File: config.mk
export PLATFORM = asap7
export DESIGN_NAME = control_sequencer
export DESIGN_NICKNAME = d
export VERILOG_FILES = /design/src/rtl/cpu_defs_pkg.sv /design/src/rtl/wait_timer.sv /design/src/rtl/control_sequencer.sv
export SDC_FILE = /design/constraint.sdc
export NUM_CORES = 1
export LEC_CHECK = 0
export BUFFER_PORTS_ARGS = -buffer_cell BUFx2_ASAP7_75t_R
export CELL_PAD_IN_SITES_DETAIL_PLACEMENT = 1
export CELL_PAD_IN_SITES_GLOBAL_PLACEMENT = 2
export CORE_ASPECT_RATIO = 1.1
export CORE_MARGIN = 1
export CORE_UTILIZATION = 33
export CORNER = WC
export CTS_CLUSTER_DIAMETER = 5
export DETAILED_ROUTE_END_ITERATION = 6
export GPL_ROUTABILITY_DRIVEN = 0
export GPL_TIMING_DRIVEN = 0
export PLACE_DENSITY = 0.85
export SLEW_MARGIN = 10
export SYNTH_ARGS = -nofsm -noshare
export SYNTH_HDL_FRONTEND = slang
export SYNTH_HIERARCHICAL = 1
export SYNTH_MINIMUM_KEEP_SIZE = 0
export SYNTH_SLANG_ARGS = --single-unit
File: constraint.sdc
# times in ps, capacitances in fF
create_clock -name clock -period 520 [get_ports clock]
set_input_delay 52 -clock clock [delete_from_list [all_inputs] [get_ports clock]]
set_output_delay 52 -clock clock [all_outputs]
set_load 1 [all_outputs]
File: src/rtl/cpu_defs_pkg.sv
// Shared definitions for the multicycle control sequencer.
// Holds the FSM state encoding, the opcode map and the encodings of every
// datapath select field (AluOp, SrcA, SrcB, register sources, pc_src).
// The helper functions classify opcodes for the decoder.
package cpu_defs;

  typedef enum logic [2:0] {
    ST_FETCH  = 3'd0,
    ST_DECODE = 3'd1,
    ST_MEM    = 3'd2,
    ST_EXEC   = 3'd3,
    ST_HALT   = 3'd4
  } state_t;

  // Opcodes, ir[15:12]
  localparam logic [3:0] OP_AADD  = 4'h0;
  localparam logic [3:0] OP_AADDM = 4'h1;
  localparam logic [3:0] OP_ASUB  = 4'h2;
  localparam logic [3:0] OP_LOAD  = 4'h3;
  localparam logic [3:0] OP_STORE = 4'h4;
  localparam logic [3:0] OP_MOVS  = 4'h5;
  localparam logic [3:0] OP_COMP  = 4'h6;
  localparam logic [3:0] OP_BEQZ  = 4'h7;
  localparam logic [3:0] OP_JAL   = 4'h8;
  localparam logic [3:0] OP_RET   = 4'h9;
  localparam logic [3:0] OP_HALT  = 4'hF;

  // ALU operations
  localparam logic [2:0] ALU_AND   = 3'b000;
  localparam logic [2:0] ALU_OR    = 3'b001;
  localparam logic [2:0] ALU_ADD   = 3'b010;
  localparam logic [2:0] ALU_SUB   = 3'b011;
  localparam logic [2:0] ALU_SLT   = 3'b100;
  localparam logic [2:0] ALU_SLL   = 3'b101;
  localparam logic [2:0] ALU_SRL   = 3'b110;
  localparam logic [2:0] ALU_PASSB = 3'b111;

  // ALU operand selects
  localparam logic       SRCA_MARY    = 1'b0;
  localparam logic       SRCA_PC      = 1'b1;
  localparam logic [1:0] SRCB_MEM     = 2'b00;
  localparam logic [1:0] SRCB_IMM     = 2'b01;
  localparam logic [1:0] SRCB_SHELLEY = 2'b10;
  localparam logic [1:0] SRCB_ONE     = 2'b11;

  // Register write-data selects
  localparam logic [1:0] MARY_ALU     = 2'b00;
  localparam logic [1:0] MARY_MEM     = 2'b01;
  localparam logic [1:0] MARY_SHELLEY = 2'b10;
  localparam logic [1:0] SHELLEY_MARY = 2'b00;
  localparam logic [1:0] SHELLEY_ALU  = 2'b01;
  localparam logic [1:0] SHELLEY_MEM  = 2'b10;
  localparam logic       RA_PC1       = 1'b0;
  localparam logic       RA_ALU       = 1'b1;

  // Next-PC selects
  localparam logic [1:0] PC_INC = 2'b00;
  localparam logic [1:0] PC_REL = 2'b01;
  localparam logic [1:0] PC_IMM = 2'b10;
  localparam logic [1:0] PC_RA  = 2'b11;

  // Opcodes that need a data memory access before EXEC
  function automatic logic needs_mem(input logic [3:0] op);
    return (op == OP_AADDM) || (op == OP_LOAD) || (op == OP_STORE);
  endfunction

  // Opcodes 0xA..0xE have no defined meaning
  function automatic logic is_illegal(input logic [3:0] op);
    return (op >= 4'hA) && (op <= 4'hE);
  endfunction

  // Arithmetic opcodes whose ALU overflow is reported
  function automatic logic sets_ovf(input logic [3:0] op);
    return (op == OP_AADD) || (op == OP_AADDM) || (op == OP_ASUB) || (op == OP_COMP);
  endfunction

endpackage

File: src/rtl/wait_timer.sv
// Handshake watchdog for the memory request.
// Ports: clock/reset_n (async active-low), clear (zero the count),
// count_en (one more wait cycle), at_limit (the current wait cycle is the
// LIMIT-th one; the caller decides whether it is a timeout).
module wait_timer #(
  parameter int LIMIT = 255
) (
  input  logic clock,
  input  logic reset_n,
  input  logic clear,
  input  logic count_en,
  output logic at_limit
);

  localparam logic [7:0] LIMIT_M1 = 8'(LIMIT - 1);

  logic [7:0] count;

  // Wait-cycle counter: cleared outside memory accesses, advances per stalled cycle
  always_ff @(posedge clock or negedge reset_n) begin
    if (!reset_n) begin
      count <= 8'd0;
    end else if (clear) begin
      count <= 8'd0;
    end else if (count_en) begin
      count <= count + 8'd1;
    end
  end

  // LIMIT-1 waits already seen, so a further stall is the LIMIT-th
  assign at_limit = (count == LIMIT_M1);

endmodule

File: src/rtl/control_sequencer.sv
// Multicycle controller for the mary/shelley/comp/ra register block and ALU.
// Fetches 16-bit instructions over a req/ready handshake, decodes
// opcode ir[15:12] and immediate ir[7:0], and sequences
// FETCH -> DECODE -> [MEM] -> EXEC -> FETCH, with HALT terminal until reset.
// Ports: clock, reset_n (async active-low); mem_rdata/mem_ready from memory;
// comp_zero/overflow from the datapath; mem_req/mem_we/mem_addr_sel to memory;
// immediate, write strobes, source selects, SrcA/SrcB/AluOp, pc_write/pc_src
// to the datapath; halted/illegal/bus_error/ovf_flag sticky status.
module control_sequencer
  import cpu_defs::*;
#(
  parameter int WAIT_LIMIT = 255
) (
  input  logic        clock,
  input  logic        reset_n,
  input  logic [15:0] mem_rdata,
  input  logic        mem_ready,
  input  logic        comp_zero,
  input  logic        overflow,
  output logic        mem_req,
  output logic        mem_we,
  output logic        mem_addr_sel,
  output logic [7:0]  immediate,
  output logic        pc_write,
  output logic [1:0]  pc_src,
  output logic        mary_write,
  output logic        shelley_write,
  output logic        comp_write,
  output logic        ra_write,
  output logic [1:0]  mary_src,
  output logic [1:0]  shelley_src,
  output logic        ra_src,
  output logic        SrcA,
  output logic [1:0]  SrcB,
  output logic [2:0]  AluOp,
  output logic        halted,
  output logic        illegal,
  output logic        bus_error,
  output logic        ovf_flag
);

  state_t      state;
  state_t      state_next;
  logic [15:0] ir;
  logic [3:0]  opcode;
  logic        req;
  logic        in_access;
  logic        at_limit;
  logic        timeout;
  logic        unused_ir;

  assign opcode    = ir[15:12];
  assign immediate = ir[7:0];
  assign unused_ir = ^ir[11:8];

  assign in_access = (state == ST_FETCH) || (state == ST_MEM);
  // A ready in the limit cycle completes the access instead of timing out
  assign timeout   = in_access && !mem_ready && at_limit;

  // Request is cut the moment reset asserts, even mid-access
  assign mem_req = req & reset_n;

  wait_timer #(.LIMIT(WAIT_LIMIT)) u_wait_timer (
    .clock    (clock),
    .reset_n  (reset_n),
    .clear    (!in_access),
    .count_en (in_access && !mem_ready),
    .at_limit (at_limit)
  );

  // State register
  always_ff @(posedge clock or negedge reset_n) begin
    if (!reset_n) begin
      state <= ST_FETCH;
    end else begin
      state <= state_next;
    end
  end

  // Instruction register, loaded on a completed fetch
  always_ff @(posedge clock or negedge reset_n) begin
    if (!reset_n) begin
      ir <= 16'h0000;
    end else if ((state == ST_FETCH) && mem_ready) begin
      ir <= mem_rdata;
    end
  end

  // Sticky status flags
  always_ff @(posedge clock or negedge reset_n) begin
    if (!reset_n) begin
      halted    <= 1'b0;
      illegal   <= 1'b0;
      bus_error <= 1'b0;
      ovf_flag  <= 1'b0;
    end else begin
      if (state_next == ST_HALT) halted <= 1'b1;
      if ((state == ST_DECODE) && is_illegal(opcode)) illegal <= 1'b1;
      if (timeout) bus_error <= 1'b1;
      if ((state == ST_EXEC) && sets_ovf(opcode) && overflow) ovf_flag <= 1'b1;
    end
  end

  // Next-state and control decode
  always_comb begin
    state_next    = state;
    req           = 1'b0;
    mem_we        = 1'b0;
    mem_addr_sel  = 1'b0;
    pc_write      = 1'b0;
    pc_src        = PC_INC;
    mary_write    = 1'b0;
    shelley_write = 1'b0;
    comp_write    = 1'b0;
    ra_write      = 1'b0;
    mary_src      = MARY_ALU;
    shelley_src   = SHELLEY_MARY;
    ra_src        = RA_PC1;
    SrcA          = SRCA_MARY;
    SrcB          = SRCB_MEM;
    AluOp         = ALU_AND;
    case (state)
      ST_FETCH: begin
        req = 1'b1;
        if (mem_ready) begin
          state_next = ST_DECODE;
        end else if (timeout) begin
          state_next = ST_HALT;
        end else begin
          state_next = ST_FETCH;
        end
      end
      ST_DECODE: begin
        if (opcode == OP_HALT) begin
          state_next = ST_HALT;
        end else if (is_illegal(opcode)) begin
          state_next = ST_HALT;
        end else if (needs_mem(opcode)) begin
          state_next = ST_MEM;
        end else begin
          state_next = ST_EXEC;
        end
      end
      ST_MEM: begin
        req          = 1'b1;
        mem_addr_sel = 1'b1;
        mem_we       = (opcode == OP_STORE);
        if (mem_ready) begin
          state_next = ST_EXEC;
        end else if (timeout) begin
          state_next = ST_HALT;
        end else begin
          state_next = ST_MEM;
        end
      end
      ST_EXEC: begin
        pc_write   = 1'b1;
        state_next = ST_FETCH;
        case (opcode)
          OP_AADD: begin
            mary_write = 1'b1;
            SrcB       = SRCB_IMM;
            AluOp      = ALU_ADD;
          end
          OP_AADDM: begin
            shelley_write = 1'b1;
            SrcB          = SRCB_MEM;
            AluOp         = ALU_ADD;
            shelley_src   = SHELLEY_ALU;
          end
          OP_ASUB: begin
            mary_write = 1'b1;
            SrcB       = SRCB_IMM;
            AluOp      = ALU_SUB;
          end
          OP_LOAD: begin
            mary_write = 1'b1;
            mary_src   = MARY_MEM;
          end
          OP_MOVS: begin
            shelley_write = 1'b1;
          end
          OP_COMP: begin
            comp_write = 1'b1;
            SrcB       = SRCB_SHELLEY;
            AluOp      = ALU_SUB;
          end
          OP_BEQZ: begin
            pc_src = comp_zero ? PC_REL : PC_INC;
          end
          OP_JAL: begin
            ra_write = 1'b1;
            pc_src   = PC_IMM;
          end
          OP_RET: begin
            pc_src = PC_RA;
          end
          default: begin
            // STORE: data path already presented mary during MEM
            pc_src = PC_INC;
          end
        endcase
      end
      ST_HALT: begin
        state_next = ST_HALT;
      end
      default: begin
        state_next = ST_FETCH;
      end
    endcase
  end

endmodule

==> run_results.csv, run 1 <==
group,metric,value,unit
clock_tree,cts_resized,0,
logic_synthesis,ys_ff_latch,27,
logic_synthesis,yosys-top-cells-area,"DFFASRHQNx1 45%, AND3x1 5.7%, NOR2x1 5.0%",
power,p_leak,334.5,nW
setup_path,critical_path_required,468,ps
timing,setup_viol,0,
placement,dp.final_hpwl,349.8,um
timing,fmax,2.044,GHz
layout,stdcell_count,324,
floorplanning,dieArea,106.9,um2
floorplanning,start_util,33.69,%
layout,fin_nets,282,
route,viasPerCell,5.377,
floorplanning,row_count,32,
logic_synthesis,synth_warnings,33,
floorplanning,fp.dieW,9.951,um
route,wl_per_cell,1.457,um
run,max_cap_viol_count,0,
status,status,"finished clean",
power,ir_worst_vdd,1566,uV
clock_tree,cts.sinks,27,
layout,area_growth,33.04,%
timing,tightest_slew,188.7,ps
clock_tree,htree_levels,1,
global_route,grt_max_degree,29,
route,vias,1742,
timing,hold_viol,0,
power,p_per_area,8089,mW/mm2
timing,post-route-min-period,489.2,ps
clock_tree,ctsLongestPathBuffers,2,
clock_tree,numCtsBuffers,3,
setup_path,critPathMaxFanout,9,
clock_tree,cts_tree,"done",
layout,layout_common_cells,"75 x BUFx2, 27 x DFFASRHQNx1, 27 x TIEHIx1",
route,drc_errors,0,
route,routed_wl,472,um
power,p_total,247.0,uW
logic_synthesis,synth_xor_area_share,2.795,%
timing,setup_tns,0,ps
logic_synthesis,syn-cell-area,22.95,um2
setup_path,worstSetupPathType,"reg2out",
global_route,grtUsageTotal,5.582,%
global_route,grt_pass1_wl,768,um
timing,slew_headroom,41.04,%
floorplanning,fp.dieH,10.75,um
layout,layout.cells.most_common,"BUFx2",
layout,antenna_cells,0,
logic_synthesis,ys_types,30,
floorplanning,coreArea,68.12,um2
worst_hold_path,worstHoldPathType,"in2reg",
clock_tree,cts-root-buf,"BUFx2",
timing,rsz0062_at_grt,"no",
global_route,overflow,0,
setup_path,arrival,437,ps
logic_synthesis,synth_comb_area_leader,"simple AND/OR/NAND/NOR gates",
setup_path,endpoint_kind,"output pin",
placement,placed_cells,307,
logic_synthesis,synth_compound_area_share,9.784,%
route,drtAntennaViolNets,0,
timing,fin_skew,9.721,ps
logic_synthesis,netlist_instances,170,
logic_synthesis,netlist.area_leader.share,44.60,%
logic_synthesis,synth_fa_ha_area_share,0,%
clock_tree,clock_latency,78,ps
timing,finalMaxSlewViolations,0,
layout,drive_gt1_share,46.15,%
placement,port_buffers,44,
route,first_pass_iters,3,
logic_synthesis,syn_area_per_cell,0.1350,um2
global_route,grt_pass1_vias,1760,
floorplanning,io_pins,54,
route,drtIter0Drc,26,
logic_synthesis,yosysSeqAreaShare,44.60,%
logic_synthesis,synth_top_area_cell,"DFFASRHQNx1",
timing,period_share,94.08,%
logic_synthesis,synthSimpleGateAreaFrac,27.19,%
clock_tree,clk_pin_slew_worst_paths,73,ps
setup_path,critPathLaunchType,"register",
power by group:
| part | switching [mW] | internal (mW) | total, mW |
|---|---|---|---|
| registers | 0.0161 | 0.0691 | 0.0853 |
| logic | 0.0659 | 0.0749 | 0.141 |
| clock network | 0.0145 | 0.00614 | 0.0206 |
| total | 0.0965 | 0.150 | 0.247 |
flip-flops by register name (all words and copies together), names as in the netlist:
signal / flops
state: 3
u_wait_timer/count: 8
illegal: 1
halted: 1
bus_error: 1
ovf_flag: 1
ir: 12
final cells by class:
cell class	instances	area, um2
tap	64	1.866
inverter	25	1.152
fill	491	37.59
clock buffer	4	0.2916
sequential	27	10.24
timing repair buffer	57	4.155
buffer	24	2.304
multi-input combinational	91	9.127
tie	32	1.400
cells in the mapped netlist, drive strengths merged:
master and instances:
AO31 1, TIEHI 2, BUF 24, AO32 1, AND5 1, AND4 6
OAI21 1, OA211 2, AND3 15, OR3 5, OR2 1, XNOR2 1
AO21 14, TIELO 1, XOR2 3, NAND2 5, INV 25, DFFASRHQN 27
NOR2 13, OA21 2, OR4 7, OR5 3, AND2 10
cell families after synthesis:
group	Yosys count
AO/OA/AOI/OAI	21
XOR/XNOR	4
buffers and inverters	49
flip-flops	27
other	3
AND/OR/NAND/NOR	66
metal layers:
metal	part of all wire [%]	wire (um)	GRT usage (%)	vias up
M2	39	185	10.89	962
M7	0	0	0	-
M5	5.5	26	2.559	0
M1	-	-	-	689
M3	47	223	11.78	69
M6	0	0	0	0
M4	7.6	36	2.022	22
stage by stage:
step	utilization [%]	hold WS [ps]	worst slack, ps	cell area (um2)
after floorplan	-	23.75	92.36	24.22
after global placement	43.00	81.50	66.37	29.29
after detailed placement	43.00	82.48	68.38	29.29
after CTS	44.71	1.071	28.60	30.46
after global routing	44.82	11.51	13.98	30.53
final	44.82	16.44	30.77	30.53
worst paths after layout:
| check | end | depth (start not counted) | from | slack, ps |
|---|---|---|---|---|
| hold reg to reg | bus_error | 1 | bus_error | 81 |
| setup reg to reg | u_wait_timer/count[4] | 6 | state[2] | 60 |
| hold / removal | ovf_flag | 3 | overflow | 16 |
| setup / recovery | SrcB[1] | 6 | state[0] | 31 |
| min in group asynchronous | u_wait_timer/count[4] | 2 | reset_n | 17 |
| max in group asynchronous | ovf_flag | 2 | reset_n | 453 |
worst max-delay path: stages, from the launching register on:
cell,delay [ps]
DFFASRHQNx1,131
INVx1,44
AND4x1,57
BUFx6f,33
AND3x1,41
BUFx2,28
BUFx2,25
timing repair:
action	4_1_cts	5_1_grt
hold buffers	12	1
setup buffers	0	0
endpoints found under the hold margin	33	1
Note: power is estimated with default switching activity, not from simulation.
==> run 2: changes to the inputs <==
--- a/config.mk
+++ b/config.mk
@@ -10,13 +10,13 @@
 export CELL_PAD_IN_SITES_GLOBAL_PLACEMENT = 2
 export CORE_ASPECT_RATIO = 1.1
 export CORE_MARGIN = 1
-export CORE_UTILIZATION = 33
+export CORE_UTILIZATION = 31
 export CORNER = WC
 export CTS_CLUSTER_DIAMETER = 5
 export DETAILED_ROUTE_END_ITERATION = 6
 export GPL_ROUTABILITY_DRIVEN = 0
 export GPL_TIMING_DRIVEN = 0
-export PLACE_DENSITY = 0.85
+export PLACE_DENSITY = 0.81
 export SLEW_MARGIN = 10
 export SYNTH_ARGS = -nofsm -noshare
 export SYNTH_HDL_FRONTEND = slang
==> run_results.csv, run 2 (same netlist as run 1, synthesis figures left out) <==
group,metric,value,unit
setup_path,critical_path_required,468,ps
global_route,grt_pass1_vias,1686,
setup_path,endpoint_kind,"output pin",
clock_tree,htree_levels,1,
floorplanning,start_util,31.59,%
floorplanning,dieArea,112.5,um2
layout,multi_input_area,9.127,um2
layout,layout.cells.most_common,"BUFx2",
power,pwr-share-seq,34.7,%
placement,placed_cells,309,
power,comb_power_share,57.0,%
timing,finalMaxSlewViolations,0,
route,drtIter0Drc,25,
layout,ff_latch_area,10.24,um2
route,wl_m3,219,um
route,wl_per_cell,1.422,um
layout,finalInstanceArea,30.52,um2
timing,setup_tns,0,ps
setup_path,slowest_delay,130,ps
clock_tree,cts.sinks,27,
setup_path,crit_family,"flip-flops",
route,drc_errors,0,
timing,rsz0062_at_grt,"no",
route,wl_m2,176,um
layout,largest_reg_flops,12,
route,vias,1695,
power,p_leak,333.5,nW
floorplanning,fp.dieH,11.02,um
power,p_sw_share,38.79,%
clock_tree,numCtsBuffers,3,
power,pwr-share-clk,8.3,%
timing,fin_skew,9.353,ps
timing,fmax,2.068,GHz
clock_tree,cts_tree,"done",
timing,whs,4.597,ps
global_route,overflow,0,
clock_tree,cts_resized,0,
timing,tightest_slew,185.2,ps
layout,reg.largest.list,"ir x12, u_wait_timer/count x8, state x3",
worst_hold_path,worstHoldPathType,"in2reg",
clock_tree,cts-root-buf,"BUFx2",
setup_path,critPathMaxFanout,9,
route,viasPerCell,5.215,
placement,dpl_cell_area,29.35,um2
global_route,grt_pass1_wl,731,um
clock_tree,postCtsSetupBuffers,0,
clock_tree,clock_latency,77,ps
status,status,"finished clean",
floorplanning,io_pins,54,
global_route,grtUsageTotal,5.020,%
route,routed_wl,462,um
layout,antenna_cells,0,
setup_path,critPathLaunchType,"register",
route,first_pass_iters,2,
setup_path,worstSetupPathType,"reg2out",
route,drtAntennaViolNets,0,
power,switchingPower,95.33,uW
timing,slew_headroom,42.14,%
power,intPower,150.1,uW
clock_tree,cts_hold_repair.buffers,12,
setup_path,path_buf_inv,4,
global_route,grt_max_degree,29,
layout,stdcell_count,325,
placement,dp.final_hpwl,348.9,um
layout,fillers,511,
setup_path,startpoint,"state[0]",
power,p_per_area,8053,mW/mm2
floorplanning,coreArea,72.65,um2
layout,post-route-util,42.00,%
setup_path,cp_cell_sequence,"INVx1 > AND4x1 > BUFx6f > AND3x1 > BUFx2 > BUFx2",
run,max_cap_viol_count,0,
timing,period_share,93.00,%
floorplanning,fp.dieW,10.20,um
setup_path,cp_slowest_cell,"DFFASRHQNx1",
layout,largest-register,"ir",
floorplanning,row_count,33,
route,route.m4.wl,44,um
setup_path,r2r-start,"state[2]",
layout,fin_nets,281,
layout,layout_common_cells,"74 x BUFx2, 27 x DFFASRHQNx1, 27 x TIEHIx1",
timing,hold_viol,0,
layout,area_growth,32.97,%
clock_tree,ctsLongestPathBuffers,2,
layout,drive_gt1_share,45.95,%
placement,port_buffers,44,
setup_path,path_common_cell,"BUFx2",
timing,post-route-min-period,483.6,ps
power,ir_worst_vdd,1752,uV
setup_path,arrival,432,ps
worst_hold_path,hp-start,"mem_ready",
clock_tree,clk_pin_slew_worst_paths,72,ps
timing,setup_viol,0,
-- run 2: changes by cell type in the layout (fill, tap and decap cells not counted) --
cell	before	now
BUFx2	75	74
-- run 2: final timing paths --
kind / slack (ps) / to / depth (start not counted)
hold / removal: 5 / bus_error / 3
hold reg to reg: 80 / bus_error / 1
setup reg to reg: 63 / u_wait_timer/count[4] / 6
max in group asynchronous: 452 / ovf_flag / 2
min in group asynchronous: 18 / u_wait_timer/count[4] / 2
setup / recovery: 36 / SrcB[1] / 6
-- run 2: final cells by class --
type / instances / area share (%)
Buffer: 24 / 7.549
Clock buffer: 4 / 0.9556
Inverter: 25 / 3.774
Multi-Input combinational cell: 91 / 29.91
Sequential cell: 27 / 33.54
Tap cell: 66 / 6.307
Tie cell: 32 / 4.587
Timing Repair Buffer: 56 / 13.38
-- run 2: stage by stage --
| step | power (mW) | setup slack [ps] |
|---|---|---|
| after global placement | 0.2267 | 68.24 |
| final | 0.2457 | 36.38 |
| after detailed placement | 0.2272 | 68.74 |
| after global routing | 0.2576 | 18.41 |
| after CTS | 0.2485 | 33.53 |
| after floorplan | 0.1965 | 92.36 |
-- run 2: worst min-delay path, stage by stage --
cell     delay, ps
BUFx2           25
OR3x1           28
NAND2x1         13
-- run 2: power groups by stage --
stage          combinational, mW  clock (mW)  sequential (mW)
3_3_place_gp               0.140           0           0.0866
3_5_place_dp               0.140           0           0.0870
2_1_floorplan              0.112           0           0.0844
5_1_grt                    0.149      0.0222           0.0868
4_1_cts                    0.142      0.0210           0.0856
6_report                   0.140      0.0203           0.0853
-- run 2: layer usage --
layer / share of wire [%] / vias up / track usage (%)
M1: - / 687 / -
M2: 38 / 910 / 10.54
M3: 47 / 76 / 10.02
M4: 9.5 / 22 / 1.889
M5: 4.8 / 0 / 2.151
M6: 0 / 0 / 0
M7: 0 / - / 0
==> run 3: changes to the inputs <==
--- a/config.mk
+++ b/config.mk
@@ -16,7 +16,7 @@
 export DETAILED_ROUTE_END_ITERATION = 6
 export GPL_ROUTABILITY_DRIVEN = 0
 export GPL_TIMING_DRIVEN = 0
-export PLACE_DENSITY = 0.81
+export PLACE_DENSITY = 0.8
 export SLEW_MARGIN = 10
 export SYNTH_ARGS = -nofsm -noshare
 export SYNTH_HDL_FRONTEND = slang
==> run_results.csv, run 3 (same netlist as run 1, synthesis figures left out) <==
group,metric,value,unit
status,status,"finished clean",
route,viasPerCell,5.265,
worst_hold_path,min_to,"bus_error",
setup_path,path_buf_inv,4,
worst_hold_path,worstHoldPathType,"in2reg",
route,drc_errors,0,
setup_path,slowest_delay,129,ps
clock_tree,cts-root-buf,"BUFx2",
floorplanning,dieArea,112.5,um2
global_route,grt_max_degree,29,
setup_path,arrival,431,ps
setup_path,reg2reg_slack,61,ps
global_route,grt_pass1_wl,735,um
power,p_per_area,8077,mW/mm2
route,wl_m2,169,um
run,max_cap_viol_count,0,
layout,antenna_cells,0,
setup_path,critPathMaxFanout,9,
layout,largest_reg_flops,12,
route,drtIter0Drc,61,
floorplanning,fp.dieH,11.02,um
clock_tree,clock_latency,76,ps
clock_tree,cts_hold_repair.buffers,12,
global_route,grtUsageTotal,5.076,%
layout,layout.cells.most_common,"BUFx2",
floorplanning,start_util,31.59,%
timing,finalMaxSlewViolations,0,
clock_tree,cts_resized,0,
placement,dp.final_hpwl,354.7,um
timing,fin_skew,8.136,ps
setup_path,cp_cell_sequence,"INVx1 > AND4x1 > BUFx6f > AND3x1 > BUFx2 > BUFx2",
clock_tree,numCtsBuffers,3,
power,ir_worst_vdd,1352,uV
timing,setup_tns,0,ps
route,first_pass_iters,3,
route,drtAntennaViolNets,0,
route,wl_m3,219,um
layout,area_growth,32.97,%
setup_path,timing.rr.end,"u_wait_timer/count[4]",
clock_tree,postCtsSetupBuffers,0,
route,vias,1711,
floorplanning,row_count,33,
setup_path,critPathLaunchType,"register",
setup_path,rr_worst_depth,6,
worst_hold_path,hp-start,"mem_ready",
clock_tree,clk_pin_slew_worst_paths,70,ps
route,route.m4.wl,48,um
setup_path,critical_path_required,468,ps
timing,whs,5.506,ps
setup_path,worstSetupPathType,"reg2out",
timing,fmax,2.069,GHz
layout,largest-register,"ir",
power,p_leak,333.5,nW
setup_path,crit_family,"buffers and inverters",
timing,rsz0062_at_grt,"no",
route,wl_per_cell,1.403,um
layout,layout_common_cells,"74 x BUFx2, 27 x DFFASRHQNx1, 27 x TIEHIx1",
clock_tree,htree_levels,1,
placement,port_buffers,44,
setup_path,cp_slowest_cell,"DFFASRHQNx1",
route,routed_wl,456,um
clock_tree,cts.sinks,27,
setup_path,startpoint,"state[0]",
timing,hold_viol,0,
global_route,grt_pass1_vias,1698,
timing,tightest_slew,185.1,ps
setup_path,path_common_cell,"BUFx2",
layout,fin_nets,281,
setup_path,endpoint_kind,"output pin",
floorplanning,io_pins,54,
timing,period_share,92.94,%
floorplanning,fp.dieW,10.20,um
timing,slew_headroom,42.14,%
global_route,overflow,0,
clock_tree,ctsLongestPathBuffers,2,
floorplanning,coreArea,72.65,um2
layout,reg.largest.list,"ir x12, u_wait_timer/count x8, state x3",
layout,drive_gt1_share,45.95,%
timing,post-route-min-period,483.3,ps
setup_path,r2r-start,"state[2]",
worst_hold_path,hold_depth,3,
timing,setup_viol,0,
clock_tree,cts_tree,"done",
==> run 3: final cells by class <==
| class | count | area [um2] |
|---|---|---|
| plain buffers | 24 | 2.304 |
| clock buffers | 4 | 0.2916 |
| fillers | 514 | 42.14 |
| inverters | 25 | 1.152 |
| multi-input cells | 91 | 9.127 |
| flip-flops and latches | 27 | 10.24 |
| well taps | 66 | 1.925 |
| tie cells | 32 | 1.400 |
| repair buffers | 56 | 4.082 |
==> run 3: worst max-delay path by stage <==
stage	to	slack [ps]	cells past startpoint
final	SrcB[1]	37	6
after global routing	SrcB[1]	13	6
after CTS	SrcB[1]	32	6
after detailed placement	u_wait_timer/count[4]	68	6
after global placement	u_wait_timer/count[4]	68	6
after floorplan	u_wait_timer/count[4]	92	6
==> run 3: stage by stage <==
stage	utilization, %	total power [mW]	cell area, um2	std cells	worst slack (ps)
floorplan	-	0.1965	24.22	199	92.36
global placement	40.40	0.2268	29.35	309	67.87
detailed placement	40.40	0.2281	29.35	309	68.04
CTS	42.00	0.2491	30.52	325	32.38
global route	42.00	0.2580	30.52	325	12.81
finish	42.00	0.2465	30.52	325	36.73
==> run 3: report_power, final <==
part,switching (mW),total (mW),internal [mW],leakage (nW)
registers,0.0162,0.0854,0.0691,61.5
logic,0.0658,0.141,0.0748,268
clock network,0.0141,0.0203,0.00613,3.77
total,0.0961,0.246,0.150,334
==> run 3: routing by layer <==
| metal | vias to the layer above | global-route usage (%) | part of all wire [%] |
|---|---|---|---|
| M3 | 74 | 10.13 | 48 |
| M5 | 0 | 2.374 | 4.2 |
| M2 | 928 | 10.29 | 37 |
| M7 | - | 0 | 0 |
| M4 | 22 | 2.111 | 11 |
| M6 | 0 | 0 | 0 |
| M1 | 687 | - | - |
==> run 3: worst register-to-register path, delay by kind of cell, from the launching register on <==
| kind | cells | stage delay [ps] |
|---|---|---|
| flip-flops | 1 | 142 |
| buffers and inverters | 1 | 27 |
| AND/OR/NAND/NOR | 4 | 214 |
| XOR/XNOR | 1 | 59 |
